File: src/rtl/pmic_init_sequencer.sv
// pmic_init_sequencer: walks a fixed PMIC register-write table through i2c_handler.
// Optional per-entry retry on NACK/timeout is compiled in when SEQ_RETRY_EN is defined.
module pmic_init_sequencer #(
  parameter int NUM_ENTRIES    = 8,
  parameter int IDX_W          = 4,
  parameter int TIMEOUT_CYCLES = 4096,
  parameter int GAP_CYCLES     = 16,
  parameter int MAX_RETRIES    = 2
) (
  input  logic             i_clk,
  input  logic             i_resetN,
  input  logic             i_start,
  output logic [IDX_W-1:0] o_index,
  input  logic [22:0]      i_entry,
  output logic             o_begin,
  output logic             o_writeEnable,
  output logic [6:0]       o_i2cAddress,
  output logic [7:0]       o_regAddr,
  output logic [7:0]       o_data,
  input  logic             i_done,
  input  logic             i_nack,
  output logic             o_busy,
  output logic             o_done,
  output logic             o_error,
  output logic [IDX_W-1:0] o_failIndex
);

  localparam int TO_W  = (TIMEOUT_CYCLES > 1) ? $clog2(TIMEOUT_CYCLES) : 1;
  localparam int GAP_W = (GAP_CYCLES > 1) ? $clog2(GAP_CYCLES) : 1;

  if (NUM_ENTRIES < 1 || NUM_ENTRIES > (1 << IDX_W) || TIMEOUT_CYCLES < 1 ||
      GAP_CYCLES < 0 || MAX_RETRIES < 0) begin : g_param_check
    $error("pmic_init_sequencer: illegal parameter set");
  end

  typedef enum logic [2:0] {
    S_IDLE  = 3'd0,
    S_FETCH = 3'd1,
    S_ISSUE = 3'd2,
    S_WAIT  = 3'd3,
    S_GAP   = 3'd4,
    S_DONE  = 3'd5,
    S_ERROR = 3'd6
  } state_t;

  // With no inter-transaction gap the sequencer goes straight back to FETCH.
  localparam state_t S_AFTER = (GAP_CYCLES > 0) ? S_GAP : S_FETCH;

  state_t             state_r, next_state_s;
  logic [IDX_W-1:0]   index_r, fail_index_r;
  logic               busy_r, done_r, error_r, begin_r;
  logic [6:0]         addr_r;
  logic [7:0]         reg_r, data_r;
  logic [TO_W-1:0]    timeout_cnt_r;
  logic [GAP_W-1:0]   gap_cnt_r;
  logic               launch_s, advance_s, finish_s, abort_s;
  logic               ok_s, fail_s, last_s, timeout_s, gap_done_s, retry_ok_s;

  assign last_s     = (index_r == IDX_W'(NUM_ENTRIES - 1));
  assign timeout_s  = (timeout_cnt_r == TO_W'(TIMEOUT_CYCLES - 1));
  assign gap_done_s = (gap_cnt_r == GAP_W'(GAP_CYCLES - 1));
  // A done pulse on the timeout cycle wins over the timeout.
  assign ok_s       = (state_r == S_WAIT) && i_done && !i_nack;
  assign fail_s     = (state_r == S_WAIT) && ((i_done && i_nack) || (!i_done && timeout_s));

`ifdef SEQ_RETRY_EN
  localparam int RTY_W = (MAX_RETRIES > 0) ? $clog2(MAX_RETRIES + 1) : 1;
  logic [RTY_W-1:0] retry_cnt_r;

  assign retry_ok_s = (retry_cnt_r < RTY_W'(MAX_RETRIES));

  // Attempts already spent on the current entry.
  always_ff @(posedge i_clk) begin
    if (!i_resetN) begin
      retry_cnt_r <= {RTY_W{1'b0}};
    end else if (launch_s || advance_s) begin
      retry_cnt_r <= {RTY_W{1'b0}};
    end else if (fail_s && retry_ok_s) begin
      retry_cnt_r <= retry_cnt_r + RTY_W'(1);
    end
  end
`else
  assign retry_ok_s = 1'b0;
`endif

  // State register.
  always_ff @(posedge i_clk) begin
    if (!i_resetN) begin
      state_r <= S_IDLE;
    end else begin
      state_r <= next_state_s;
    end
  end

  // Next-state decode and one-cycle control strobes.
  always_comb begin
    next_state_s = state_r;
    launch_s     = 1'b0;
    advance_s    = 1'b0;
    finish_s     = 1'b0;
    abort_s      = 1'b0;
    case (state_r)
      S_IDLE, S_DONE, S_ERROR: begin
        if (i_start) begin
          next_state_s = S_FETCH;
          launch_s     = 1'b1;
        end else begin
          next_state_s = state_r;
        end
      end
      S_FETCH: next_state_s = S_ISSUE;
      S_ISSUE: next_state_s = S_WAIT;
      S_WAIT: begin
        if (ok_s) begin
          if (last_s) begin
            next_state_s = S_DONE;
            finish_s     = 1'b1;
          end else begin
            next_state_s = S_AFTER;
            advance_s    = 1'b1;
          end
        end else if (fail_s) begin
          if (retry_ok_s) begin
            next_state_s = S_AFTER;
          end else begin
            next_state_s = S_ERROR;
            abort_s      = 1'b1;
          end
        end else begin
          next_state_s = S_WAIT;
        end
      end
      S_GAP: begin
        if (gap_done_s) begin
          next_state_s = S_FETCH;
        end else begin
          next_state_s = S_GAP;
        end
      end
      default: next_state_s = S_IDLE;
    endcase
  end

  // Status, index, payload and counter registers.
  always_ff @(posedge i_clk) begin
    if (!i_resetN) begin
      begin_r       <= 1'b0;
      busy_r        <= 1'b0;
      done_r        <= 1'b0;
      error_r       <= 1'b0;
      index_r       <= {IDX_W{1'b0}};
      fail_index_r  <= {IDX_W{1'b0}};
      addr_r        <= 7'd0;
      reg_r         <= 8'd0;
      data_r        <= 8'd0;
      timeout_cnt_r <= {TO_W{1'b0}};
      gap_cnt_r     <= {GAP_W{1'b0}};
    end else begin
      begin_r <= (next_state_s == S_ISSUE);
      if (launch_s) begin
        index_r <= {IDX_W{1'b0}};
        busy_r  <= 1'b1;
        done_r  <= 1'b0;
        error_r <= 1'b0;
      end else if (advance_s) begin
        index_r <= index_r + IDX_W'(1);
      end else if (finish_s) begin
        done_r <= 1'b1;
        busy_r <= 1'b0;
      end else if (abort_s) begin
        error_r      <= 1'b1;
        fail_index_r <= index_r;
        busy_r       <= 1'b0;
      end
      if (state_r == S_FETCH) begin
        {addr_r, reg_r, data_r} <= i_entry;
      end
      if (state_r == S_ISSUE) begin
        timeout_cnt_r <= {TO_W{1'b0}};
      end else if (state_r == S_WAIT) begin
        timeout_cnt_r <= timeout_cnt_r + TO_W'(1);
      end
      if (state_r == S_GAP && !gap_done_s) begin
        gap_cnt_r <= gap_cnt_r + GAP_W'(1);
      end else begin
        gap_cnt_r <= {GAP_W{1'b0}};
      end
    end
  end

  assign o_index       = index_r;
  assign o_begin       = begin_r;
  assign o_writeEnable = 1'b1;
  assign o_i2cAddress  = addr_r;
  assign o_regAddr     = reg_r;
  assign o_data        = data_r;
  assign o_busy        = busy_r;
  assign o_done        = done_r;
  assign o_error       = error_r;
  assign o_failIndex   = fail_index_r;

endmodule
File: config.mk
export PLATFORM = asap7
export DESIGN_NAME = pmic_init_sequencer
export DESIGN_NICKNAME = d
export VERILOG_FILES = /design/src/rtl/pmic_init_sequencer.sv
export SDC_FILE = /design/constraint.sdc
export NUM_CORES = 1
export LEC_CHECK = 0
export BUFFER_PORTS_ARGS = -buffer_cell BUFx3_ASAP7_75t_R
export CORE_UTILIZATION = 50
export CORNER = TC
export DETAILED_ROUTE_END_ITERATION = 10
export PLACE_DENSITY = 0.86
export SLEW_MARGIN = 40
export SYNTH_ARGS = -nofsm -noshare
export SYNTH_HDL_FRONTEND = slang
export SYNTH_SLANG_ARGS = --single-unit
File: constraint.sdc
# times in ps, capacitances in fF
create_clock -name i_clk -period 355 [get_ports i_clk]
set_clock_uncertainty 20 [all_clocks]
set_input_delay 35.5 -clock i_clk [delete_from_list [all_inputs] [get_ports i_clk]]
set_output_delay 35.5 -clock i_clk [all_outputs]
set_load 1 [all_outputs]
==> results.py, run 1 <==
metrics = {
    "worst_setup_path": {
        "critPathMaxFanout": 47,
        "crit_family": "flip-flops",
        "path_cells": "INVx1 > OR3x1 > BUFx6f > NAND2x1 > OA211x2",
        "worstSetupEndpointType": "flop",
        "crit_buf_inv": 2,
        "cp_data_required_time_ps": 382,
        "timing.rr.start": "state_r[1]$_SDFF_PN0_",
        "arrival_ps": 322,
        "crit_slowest_cell": "DFFHQNx1",
        "critPathMaxStageDelay_ps": 91,
        "path_class": "reg2reg",
        "worstSetupStartpoint": "state_r[1]$_SDFF_PN0_",
        "start_kind": "flop",
    },
    "flow_run": {
        "maxCapViolCount": 0,
    },
    "synthesis": {
        "ys_warn_count": 1,
        "syn_area_um2": 37.6,
        "avgSynthCellArea_um2": 0.127,
        "yosysSeqAreaShare_pct": 41.9,
        "synth_cell_types": 32,
        "yosys_register_bits": 54,
        "synthCells": 295,
        "syn_nets": 323,
    },
    "placed_design": {
        "placed_area_um2": 43.7,
        "place.port_buffers": 62,
        "hpwl_um": 518,
        "routabilityCongestion": 0.532,
    },
    "cells_and_area": {
        "final_common_cell": "BUFx3",
        "design_area_um2": 48.5,
        "drive_above_1_share_pct": 44.8,
        "fill_cells": 355,
        "final_nets": 427,
        "ff_latch_area_um2": 15.7,
        "syn2layout_area_growth_pct": 29.1,
        "layout_common_cells": "65 x BUFx3, 54 x BUFx2, 54 x DFFHQNx1",
        "antenna_cells": 0,
        "multi_input_area_um2": 18.3,
    },
    "route": {
        "drc_errors": 0,
        "wl_per_cell_um": 1.69,
        "drt_wl_total_um": 781,
        "firstDrtPassIters": 3,
        "dr_total_vias": 3051,
        "drtIter0Drc": 65,
        "avgViaCountPerCell": 6.60,
        "detail-route-antenna-nets": 0,
    },
    "sta": {
        "tightestPinTransition_ps": 83.1,
        "max_freq_ghz": 3.38,
        "tns_ps": 0,
        "drv_slew": 0,
        "setup_viol": 0,
        "fin_crit_ps": 296,
        "fin_crit_sh_pct": 83.2,
        "relSlewSlack_pct": 74.0,
        "whs_ps": 6.97,
        "rsz0062_at_grt": "false",
        "finalHoldViolations": 0,
    },
    "cts": {
        "cts_resized": 0,
        "cts_tree": "done",
        "clock_latency_ps": 62,
        "numCtsBuffers": 5,
        "clock_sinks": 54,
        "path_clk_slew_ps": 54,
        "htreeDepth": 2,
        "cts_setup_buffers": 0,
        "postCtsHoldBufs": 49,
        "cts_buffer_depth": 2,
        "root_buffer": "BUFx2",
    },
    "floorplanning": {
        "die-area_um2": 114,
        "row_count": 31,
        "fp.dieW_um": 10.7,
        "die_y_um": 10.7,
        "io_pins": 64,
        "core_area_um2": 72.3,
        "start_util_pct": 52.0,
    },
    "power": {
        "vdd_drop_max_mv": 4.06,
        "power_w": 0.000407,
        "power_density_nw_per_um2": 8390,
        "leakage_nw": 45.5,
    },
    "global_route": {
        "grt_pass1_vias": 2932,
        "grt_pass1_wl_um": 1240,
        "overflow": 0,
        "grt_max_degree": 48,
        "grt_use_total_pct": 8.25,
    },
    "worst_hold_path": {
        "min_from": "i_resetN",
        "hold_class": "in2reg",
    },
    "status": {
        "status": "completed",
    },
}
==> cells in the mapped netlist (all sizes together) <==
cell	number	share of area, %
AO21	5	1.2
OA21	7	1.9
NOR2	3	0.70
OR3	18	4.2
AO31	2	1.2
AND2	6	1.4
AO221	2	0.81
INV	45	5.3
AO22	1	0.35
XOR2	4	1.7
NAND2	29	6.7
OR2	5	1.4
OAI21	11	3.4
BUF	18	4.0
AOI21	1	0.31
OA211	27	8.4
OR4	12	3.3
AND3	28	6.6
OR5	1	0.31
NOR3	2	0.85
TIEHI	1	0.12
AND4	4	1.1
DFFHQN	54	42
AND5	8	2.5
XNOR2	1	0.43
==> final cells by class <==
cell class | instances | share of cell area (%)
Multi-Input combinational cell | 177 | 37.7
Sequential cell | 54 | 32.5
Timing Repair Buffer | 115 | 19.4
Inverter | 45 | 4.09
Tap cell | 62 | 3.73
Clock buffer | 6 | 1.65
Clock inverter | 2 | 0.871
Tie cell | 1 | 0.0901
==> layer usage <==
metal / GRT usage [%] / vias up / wire length [um] / share of wire [%]
M3: 16.8 / 195 / 370 / 47
M5: 2.36 / 0 / 31 / 4.0
M4: 3.28 / 31 / 92 / 12
M2: 17.7 / 1601 / 286 / 37
M6: 0 / 0 / 0 / 0
M1: - / 1224 / - / -
M7: 0 / - / 0 / 0
==> power by group <==
part	switching, W	internal (W)
registers	0.00000906	0.000198
logic	0.0000400	0.0000505
clock network	0.0000635	0.0000464
total	0.000113	0.000295
==> metrics by stage <==
step           setup WS [ps]  util [%]  cells
2_1_floorplan           85.5         -    295
3_3_place_gp            71.1      60.5    405
3_5_place_dp            68.3      60.5    405
4_1_cts                 63.5      67.1    462
5_1_grt                 52.8      67.1    462
6_report                59.5      67.1    462
==> worst register-to-register path: stages, from the launching register on <==
cell	delay [ps]
DFFHQNx1	91
INVx1	33
OR3x1	38
BUFx6f	35
NAND2x1	34
OA211x2	31
==> state kept, by name (all words and copies together), names as in the netlist <==
register	count
o_index	4
o_failIndex	4
gap_cnt_r	4
o_done	1
o_busy	1
state_r	3
o_data	8
o_regAddr	8
o_i2cAddress	7
o_error	1
timeout_cnt_r	12
o_begin	1
==> cell families (layout without fill, tap and decap cells) <==
group | Yosys count | after routing | synth area share (%)
flops | 54 | 54 | 41.9
compound gates | 56 | 56 | 17.6
buf+inv | 63 | 168 | 9.27
other cells | 1 | 1 | 0.116
simple gates | 116 | 116 | 29.0
xor+xnor | 5 | 5 | 2.13
==> worst paths after layout <==
| check | to | slack, ps | cells past startpoint |
|---|---|---|---|
| worst max-delay path | o_i2cAddress[4]$_SDFFE_PN0P_ | 59 | 5 |
| worst min-delay path | state_r[2]$_SDFF_PN0_ | 7 | 3 |
| worst max register to register | o_i2cAddress[4]$_SDFFE_PN0P_ | 59 | 5 |
| worst min register to register | timeout_cnt_r[5]$_SDFFE_PP0P_ | 44 | 2 |
Power figures use the tool's default switching activity.
==> run 2: changes to the inputs <==
--- a/config.mk
+++ b/config.mk
@@ -9,7 +9,7 @@
 export CORE_UTILIZATION = 50
 export CORNER = TC
 export DETAILED_ROUTE_END_ITERATION = 10
-export PLACE_DENSITY = 0.86
+export PLACE_DENSITY = 0.89
 export SLEW_MARGIN = 40
 export SYNTH_ARGS = -nofsm -noshare
 export SYNTH_HDL_FRONTEND = slang
==> constraint.sdc (replaced) <==
# times in ps, capacitances in fF
create_clock -name i_clk -period 270 [get_ports i_clk]
set_clock_uncertainty 20 [all_clocks]
set_input_delay 27 -clock i_clk [delete_from_list [all_inputs] [get_ports i_clk]]
set_output_delay 27 -clock i_clk [all_outputs]
set_load 1 [all_outputs]
==> run 2 against run 1 <==
  * Cell area rose by 0.48%
  * Register-to-register slack got worse by 49 ps
  * Flip-flop and latch count did not move
  * Power rose by 22%
  * Global-route usage rose by 0.075 points
  * Non-clock buffer count rose by 9
  * First-iteration DRC count rose by 6.2%
  * Cell count rose by 1.9%
  * Largest cell class unchanged
  * Highest routed layer unchanged
==> results.py, run 2 (synthesis gave the netlist of run 1 again) <==
metrics = {
    "floorplanning": {
        "start_util_pct": 52.0,
        "row_count": 31,
        "die-area_um2": 114,
        "die_y_um": 10.7,
        "core_area_um2": 72.3,
        "fp.dieW_um": 10.7,
        "io_pins": 64,
    },
    "power": {
        "p_clk_share_pct": 21.0,
        "power_density_nw_per_um2": 10200,
        "power_frac_comb_pct": 24.4,
        "leakage_nw": 46.5,
        "sequentialPowerShare_pct": 54.5,
        "switchingPower_w": 0.000139,
        "power.internal_w": 0.000356,
        "vdd_drop_max_mv": 2.77,
        "switching_share_pct": 28.1,
        "power_w": 0.000496,
    },
    "route": {
        "drt_wl_total_um": 751,
        "drtIter0Drc": 69,
        "detail-route-antenna-nets": 0,
        "avgViaCountPerCell": 6.34,
        "drc_errors": 0,
        "wl_per_cell_um": 1.59,
        "dr_total_vias": 2987,
        "firstDrtPassIters": 3,
    },
    "sta": {
        "finalHoldViolations": 0,
        "fin_crit_ps": 260,
        "rsz0062_at_grt": "false",
        "max_freq_ghz": 3.85,
        "fin_ws_ps": 10.1,
        "setup_viol": 0,
        "drv_slew": 0,
        "fin_crit_sh_pct": 96.2,
        "relSlewSlack_pct": 73.9,
        "whs_ps": 2.48,
        "tns_ps": 0,
        "tightestPinTransition_ps": 83.4,
    },
    "cells_and_area": {
        "final_nets": 436,
        "drive_above_1_share_pct": 46.0,
        "syn2layout_area_growth_pct": 29.7,
        "largest-register": "timeout_cnt_r",
        "largest_reg_flops": 12,
        "final_common_cell": "BUFx3",
        "antenna_cells": 0,
        "final_cells": 471,
        "layout_common_cells": "72 x BUFx3, 55 x BUFx2, 54 x DFFHQNx1",
    },
    "cts": {
        "clock_sinks": 54,
        "path_clk_slew_ps": 51,
        "htreeDepth": 2,
        "numCtsBuffers": 5,
        "clock_latency_ps": 59,
        "cts_setup_buffers": 0,
        "root_buffer": "BUFx2",
        "cts_buffer_depth": 2,
        "cts_tree": "done",
    },
    "global_route": {
        "grt_pass1_vias": 2886,
        "grt_use_total_pct": 8.32,
        "overflow": 0,
        "grt_pass1_wl_um": 1260,
        "grt_max_degree": 51,
    },
    "placed_design": {
        "hpwl_um": 517,
        "place.port_buffers": 62,
        "pre_cts_slack_ps": 15.9,
        "routabilityCongestion": 0.556,
        "dp_cells": 413,
    },
    "worst_setup_path": {
        "critPathMaxFanout": 47,
        "critPathMaxStageDelay_ps": 70,
        "crit_slowest_cell": "DFFHQNx1",
        "path_cells": "INVx1 > OR3x1 > BUFx6f > NAND2x1 > OA211x2",
        "worstSetupEndpointType": "flop",
        "path_class": "reg2reg",
        "crit_family": "flip-flops",
        "start_kind": "flop",
        "r2r_setup_slack_ps": 10,
        "cp_data_required_time_ps": 296,
        "r2r_end": "o_data[3]$_SDFFE_PN0P_",
        "r2r_cells": 5,
        "arrival_ps": 286,
        "crit_buf_inv": 2,
        "timing.rr.start": "state_r[1]$_SDFF_PN0_",
    },
    "worst_hold_path": {
        "worstHoldEndpoint": "o_data[7]$_SDFFE_PN0P_",
        "min_from": "i_entry[7]",
        "min_path_cells": 4,
        "hold_class": "in2reg",
    },
    "status": {
        "status": "completed",
    },
    "flow_run": {
        "maxCapViolCount": 0,
    },
}
[run 2: area by class of cell]
type | count | area, um^2
Sequential cell | 54 | 15.7
Tap cell | 62 | 1.81
Multi-Input combinational cell | 177 | 18.3
Fill cell | 340 | 23.6
Clock inverter | 2 | 0.146
Tie cell | 1 | 0.0437
Timing Repair Buffer | 124 | 10.2
Inverter | 45 | 1.98
Clock buffer | 6 | 0.481
[run 2: worst max path at each step]
stage                                        from                            end  depth (start not counted)
finish                      state_r[1]$_SDFF_PN0_         o_data[3]$_SDFFE_PN0P_                          5
global route                state_r[1]$_SDFF_PN0_         o_data[3]$_SDFFE_PN0P_                          5
global placement    timeout_cnt_r[1]$_SDFFE_PP0P_  timeout_cnt_r[9]$_SDFFE_PP0P_                          5
CTS                         state_r[1]$_SDFF_PN0_        o_index[1]$_SDFFE_PP0P_                          5
detailed placement  timeout_cnt_r[3]$_SDFFE_PP0P_  timeout_cnt_r[9]$_SDFFE_PP0P_                          5
floorplan           timeout_cnt_r[2]$_SDFFE_PP0P_  timeout_cnt_r[6]$_SDFFE_PP0P_                          5
[run 2: repair_timing]
action / 4_1_cts / 5_1_grt
hold buffers: 50 / 0
resized for setup: 0 / 0
endpoints found under the hold margin: 29 / 0
[run 2: power groups by stage]
stage | sequential, W | clock, W | combinational (W)
finish | 0.000270 | 0.000104 | 0.000121
floorplan | 0.000280 | 0 | 0.0000753
global placement | 0.000281 | 0 | 0.000107
detailed placement | 0.000281 | 0 | 0.000108
global route | 0.000272 | 0.000112 | 0.000127
CTS | 0.000270 | 0.000106 | 0.000121
[run 2: metrics by stage]
stage / area [um^2] / utilization (%)
finish: 48.8 / 67.4
global route: 48.8 / 67.4
CTS: 48.8 / 67.4
detailed placement: 44.5 / 61.5
global placement: 44.5 / 61.5
floorplan: 37.6 / -
[run 2: layer usage]
metal	track usage [%]	wire [um]
M5	1.95	21
M3	16.7	367
M7	0	0
M2	18.6	272
M6	0	0
M4	3.21	90
[run 2: worst reg2reg max path, delay by kind of cell (launching register included)]
| kind | cells | stage delay [ps] |
|---|---|---|
| DFF | 1 | 70 |
| AOI/OAI and AO/OA | 1 | 29 |
| buffers and inverters | 2 | 60 |
| and+or+nand+nor | 2 | 67 |
==> run 3: changes to the inputs <==
--- a/config.mk
+++ b/config.mk
@@ -5,10 +5,13 @@
 export SDC_FILE = /design/constraint.sdc
 export NUM_CORES = 1
 export LEC_CHECK = 0
+export ABC_AREA = 1
 export BUFFER_PORTS_ARGS = -buffer_cell BUFx3_ASAP7_75t_R
 export CORE_UTILIZATION = 50
 export CORNER = TC
+export CTS_CLUSTER_DIAMETER = 15
 export DETAILED_ROUTE_END_ITERATION = 10
+export HOLD_SLACK_MARGIN = 15.0
 export PLACE_DENSITY = 0.89
 export SLEW_MARGIN = 40
 export SYNTH_ARGS = -nofsm -noshare
==> run 3 against run 2 <==
  * Cell count grew 4.2%
  * Clock-buffer cell count increased by 1
  * Area after synthesis down 0.70%
  * Highest routed layer unchanged
  * Routed wire length up 2.5%
  * Largest cell class unchanged
  * First-iteration DRC count grew 32%
  * Cell area grew 3.5%
  * Die area decreased by 0.56%
  * Worst setup slack got worse by 5.1 ps
  * Sequential share of layout area fell by 1.0 points
==> results.py, run 3 <==
metrics = {
    "status": {
        "status": "completed",
    },
    "synthesis": {
        "ys_warn_count": 1,
        "yosysSeqAreaShare_pct": 42.2,
        "ys.flop_type": "DFFHQNx1",
        "synth_top_area_cell": "DFFHQNx1",
        "netlist.area_leader.share_pct": 42.2,
        "synth_compound_area_share_pct": 18.1,
        "synth_cell_types": 25,
        "async_flop_share_pct": 0,
        "synth_comb_area_leader": "simple AND/OR/NAND/NOR gates",
        "yosys_register_bits": 54,
        "synthCells": 297,
        "synth_commonest_cells": "54 x DFFHQNx1, 53 x INVx1, 26 x OR3x1",
        "ys_top_cells_by_area": "DFFHQNx1 42%, OA211x2 7.2%, INVx1 6.2%, OR3x1 6.1%, NOR2x1 5.9%",
        "synth.most_common_cell": "DFFHQNx1",
        "synthAdderAreaFrac_pct": 0,
        "synthXorXnorAreaFrac_pct": 0.430,
        "syn_area_um2": 37.3,
        "synth-simple-area-share_pct": 29.0,
        "avgSynthCellArea_um2": 0.126,
        "syn_nets": 325,
    },
    "route": {
        "avgViaCountPerCell": 6.07,
        "wl_m2_um": 276,
        "m3WireLength_um": 386,
        "detail-route-antenna-nets": 0,
        "wl_per_cell_um": 1.57,
        "dr_total_vias": 2982,
        "drtIter0Drc": 91,
        "drt_wl_total_um": 770,
        "firstDrtPassIters": 2,
        "m4_wirelength_um": 86,
        "drc_errors": 0,
        "highest_layer": "M5",
    },
    "sta": {
        "fin_ws_ps": 5.05,
        "fin_crit_ps": 265,
        "finalHoldViolations": 0,
        "tns_ps": 0,
        "max_freq_ghz": 3.77,
        "tightestPinTransition_ps": 82.0,
        "relSlewSlack_pct": 74.4,
        "whs_ps": 15.1,
        "drv_slew": 0,
        "fin_crit_sh_pct": 98.1,
        "rsz0062_at_grt": "true",
        "setup_viol": 0,
    },
    "worst_setup_path": {
        "cp_data_required_time_ps": 294,
        "critPathMaxFanout": 24,
        "r2r_end": "o_data[1]$_SDFFE_PN0P_",
        "r2r_cells": 6,
        "crit_family": "flip-flops",
        "endpoint": "o_data[1]$_SDFFE_PN0P_",
        "crit_slowest_cell": "DFFHQNx2",
        "path_class": "reg2reg",
        "r2r_setup_slack_ps": 5,
        "path_cells": "INVx2 > NAND2x2 > BUFx6f > NOR2x1 > BUFx5 > OA211x2",
        "start_kind": "flop",
        "arrival_ps": 289,
        "worstSetupPathDepth": 6,
        "worstSetupStartpoint": "state_r[0]$_SDFF_PN0_",
        "timing.rr.start": "state_r[0]$_SDFF_PN0_",
        "worstSetupEndpointType": "flop",
        "critPathMaxStageDelay_ps": 84,
        "crit_buf_inv": 3,
    },
    "cells_and_area": {
        "syn2layout_area_growth_pct": 35.2,
        "antenna_cells": 0,
        "final_common_cell": "BUFx3",
        "fill_cells": 290,
        "drive_above_1_share_pct": 45.9,
        "largest_reg_flops": 12,
        "largest-register": "timeout_cnt_r",
        "layout_common_cells": "80 x BUFx3, 60 x BUFx2, 52 x DFFHQNx1",
        "final_nets": 456,
    },
    "floorplanning": {
        "core_area_um2": 71.9,
        "die-area_um2": 113,
        "io_pins": 64,
        "fp.dieW_um": 10.6,
        "row_count": 31,
        "die_y_um": 10.6,
        "start_util_pct": 51.9,
    },
    "power": {
        "power_frac_comb_pct": 41.3,
        "switching_share_pct": 31.2,
        "power.internal_w": 0.000569,
        "switchingPower_w": 0.000258,
        "vdd_drop_max_mv": 5.42,
        "power_density_nw_per_um2": 16400,
        "sequentialPowerShare_pct": 42.3,
        "leakage_nw": 47.7,
        "p_clk_share_pct": 16.4,
    },
    "worst_hold_path": {
        "hold_class": "in2reg",
        "min_path_cells": 6,
        "min_from": "i_start",
    },
    "global_route": {
        "overflow": 0,
        "grt_pass1_wl_um": 1260,
        "grt_use_total_pct": 8.43,
        "grt_max_degree": 32,
        "grt_pass1_vias": 2786,
    },
    "cts": {
        "cts_buffer_depth": 2,
        "htreeDepth": 2,
        "cts_tree": "done",
        "path_clk_slew_ps": 50,
        "clock_sinks": 54,
        "numCtsBuffers": 5,
        "root_buffer": "BUFx2",
        "clock_latency_ps": 60,
    },
    "placed_design": {
        "place.port_buffers": 62,
        "hpwl_um": 513,
        "pre_cts_slack_ps": -10.7,
        "routabilityCongestion": 0.493,
    },
    "flow_run": {
        "maxCapViolCount": 0,
    },
}
## run 3: changes by cell type after synthesis, moves of 5 or more
| cell | before | now |
|---|---|---|
| OR3x1 | 18 | 26 |
| INVx1 | 44 | 53 |
| NAND2x2 | 0 | 5 |
| AND5x1 | 8 | 0 |
| OR4x1 | 11 | 2 |
| NAND2x1 | 29 | 23 |
| AOI21x1 | 1 | 13 |
| AND3x1 | 27 | 13 |
| NOR2x1 | 3 | 25 |
## run 3: power groups by stage
stage / clock network [W] / registers (W) / logic [W]
final: 0.000135 / 0.000350 / 0.000341
after detailed placement: 0 / 0.000360 / 0.000302
after global placement: 0 / 0.000359 / 0.000298
after floorplan: 0 / 0.000351 / 0.000220
after CTS: 0.000137 / 0.000348 / 0.000322
after global routing: 0.000143 / 0.000352 / 0.000357
## run 3: area by class of cell
type | instances | area, um^2 | share of cell area (%)
multi-input cells | 171 | 17.8 | 35.3
flip-flops and latches | 54 | 15.8 | 31.3
repair buffers | 138 | 11.5 | 22.8
inverters | 57 | 2.58 | 5.12
well taps | 62 | 1.81 | 3.58
clock buffers | 7 | 0.875 | 1.73
clock inverters | 1 | 0.0729 | 0.145
tie cells | 1 | 0.0437 | 0.0867
## run 3: worst reg2reg max path: stages (launching register included)
cell and delay [ps]:
DFFHQNx2 84, INVx2 21, NAND2x2 13, BUFx6f 29
NOR2x1 15, BUFx5 35, OA211x2 36
## run 3: kinds of logic after synthesis
family                 after synthesis
AO/OA/AOI/OAI                       58
XOR/XNOR                             1
buffers and inverters               71
flip-flops                          54
other                                1
AND/OR/NAND/NOR                    112
## run 3: timing repair
action                     CTS  global route
setup endpoints to repair   38            34
setup buffers                1             7
hold buffers                55             0
pin swaps                    2             5
gates resized for setup      2             7
hold endpoints to repair    46             0
## run 3: worst min path at each step
| stage | to | slack (ps) |
|---|---|---|
| finish | o_error$_SDFFE_PP0P_ | 15 |
| global route | o_busy$_SDFFE_PN0P_ | 16 |
| CTS | o_error$_SDFFE_PP0P_ | 16 |
| detailed placement | timeout_cnt_r[9]$_SDFFE_PP0P_ | 34 |
| global placement | o_error$_SDFFE_PP0P_ | 33 |
| floorplan | o_error$_SDFFE_PP0P_ | 21 |
## run 3: through the flow
step / utilization, % / total power (W) / instance area [um^2] / instances
finish: 70.2 / 0.000826 / 50.4 / 491
floorplan: - / 0.000572 / 37.3 / 297
global route: 70.2 / 0.000851 / 50.4 / 491
detailed placement: 62.0 / 0.000662 / 44.6 / 420
global placement: 62.0 / 0.000657 / 44.6 / 420
CTS: 69.1 / 0.000807 / 49.6 / 484
## run 3: per-layer routing
metal / global-route usage, % / up-vias
M1: - / 1217
M2: 17.9 / 1531
M3: 18.5 / 205
M4: 2.52 / 29
M5: 1.69 / 0
M6: 0 / 0
M7: 0 / -
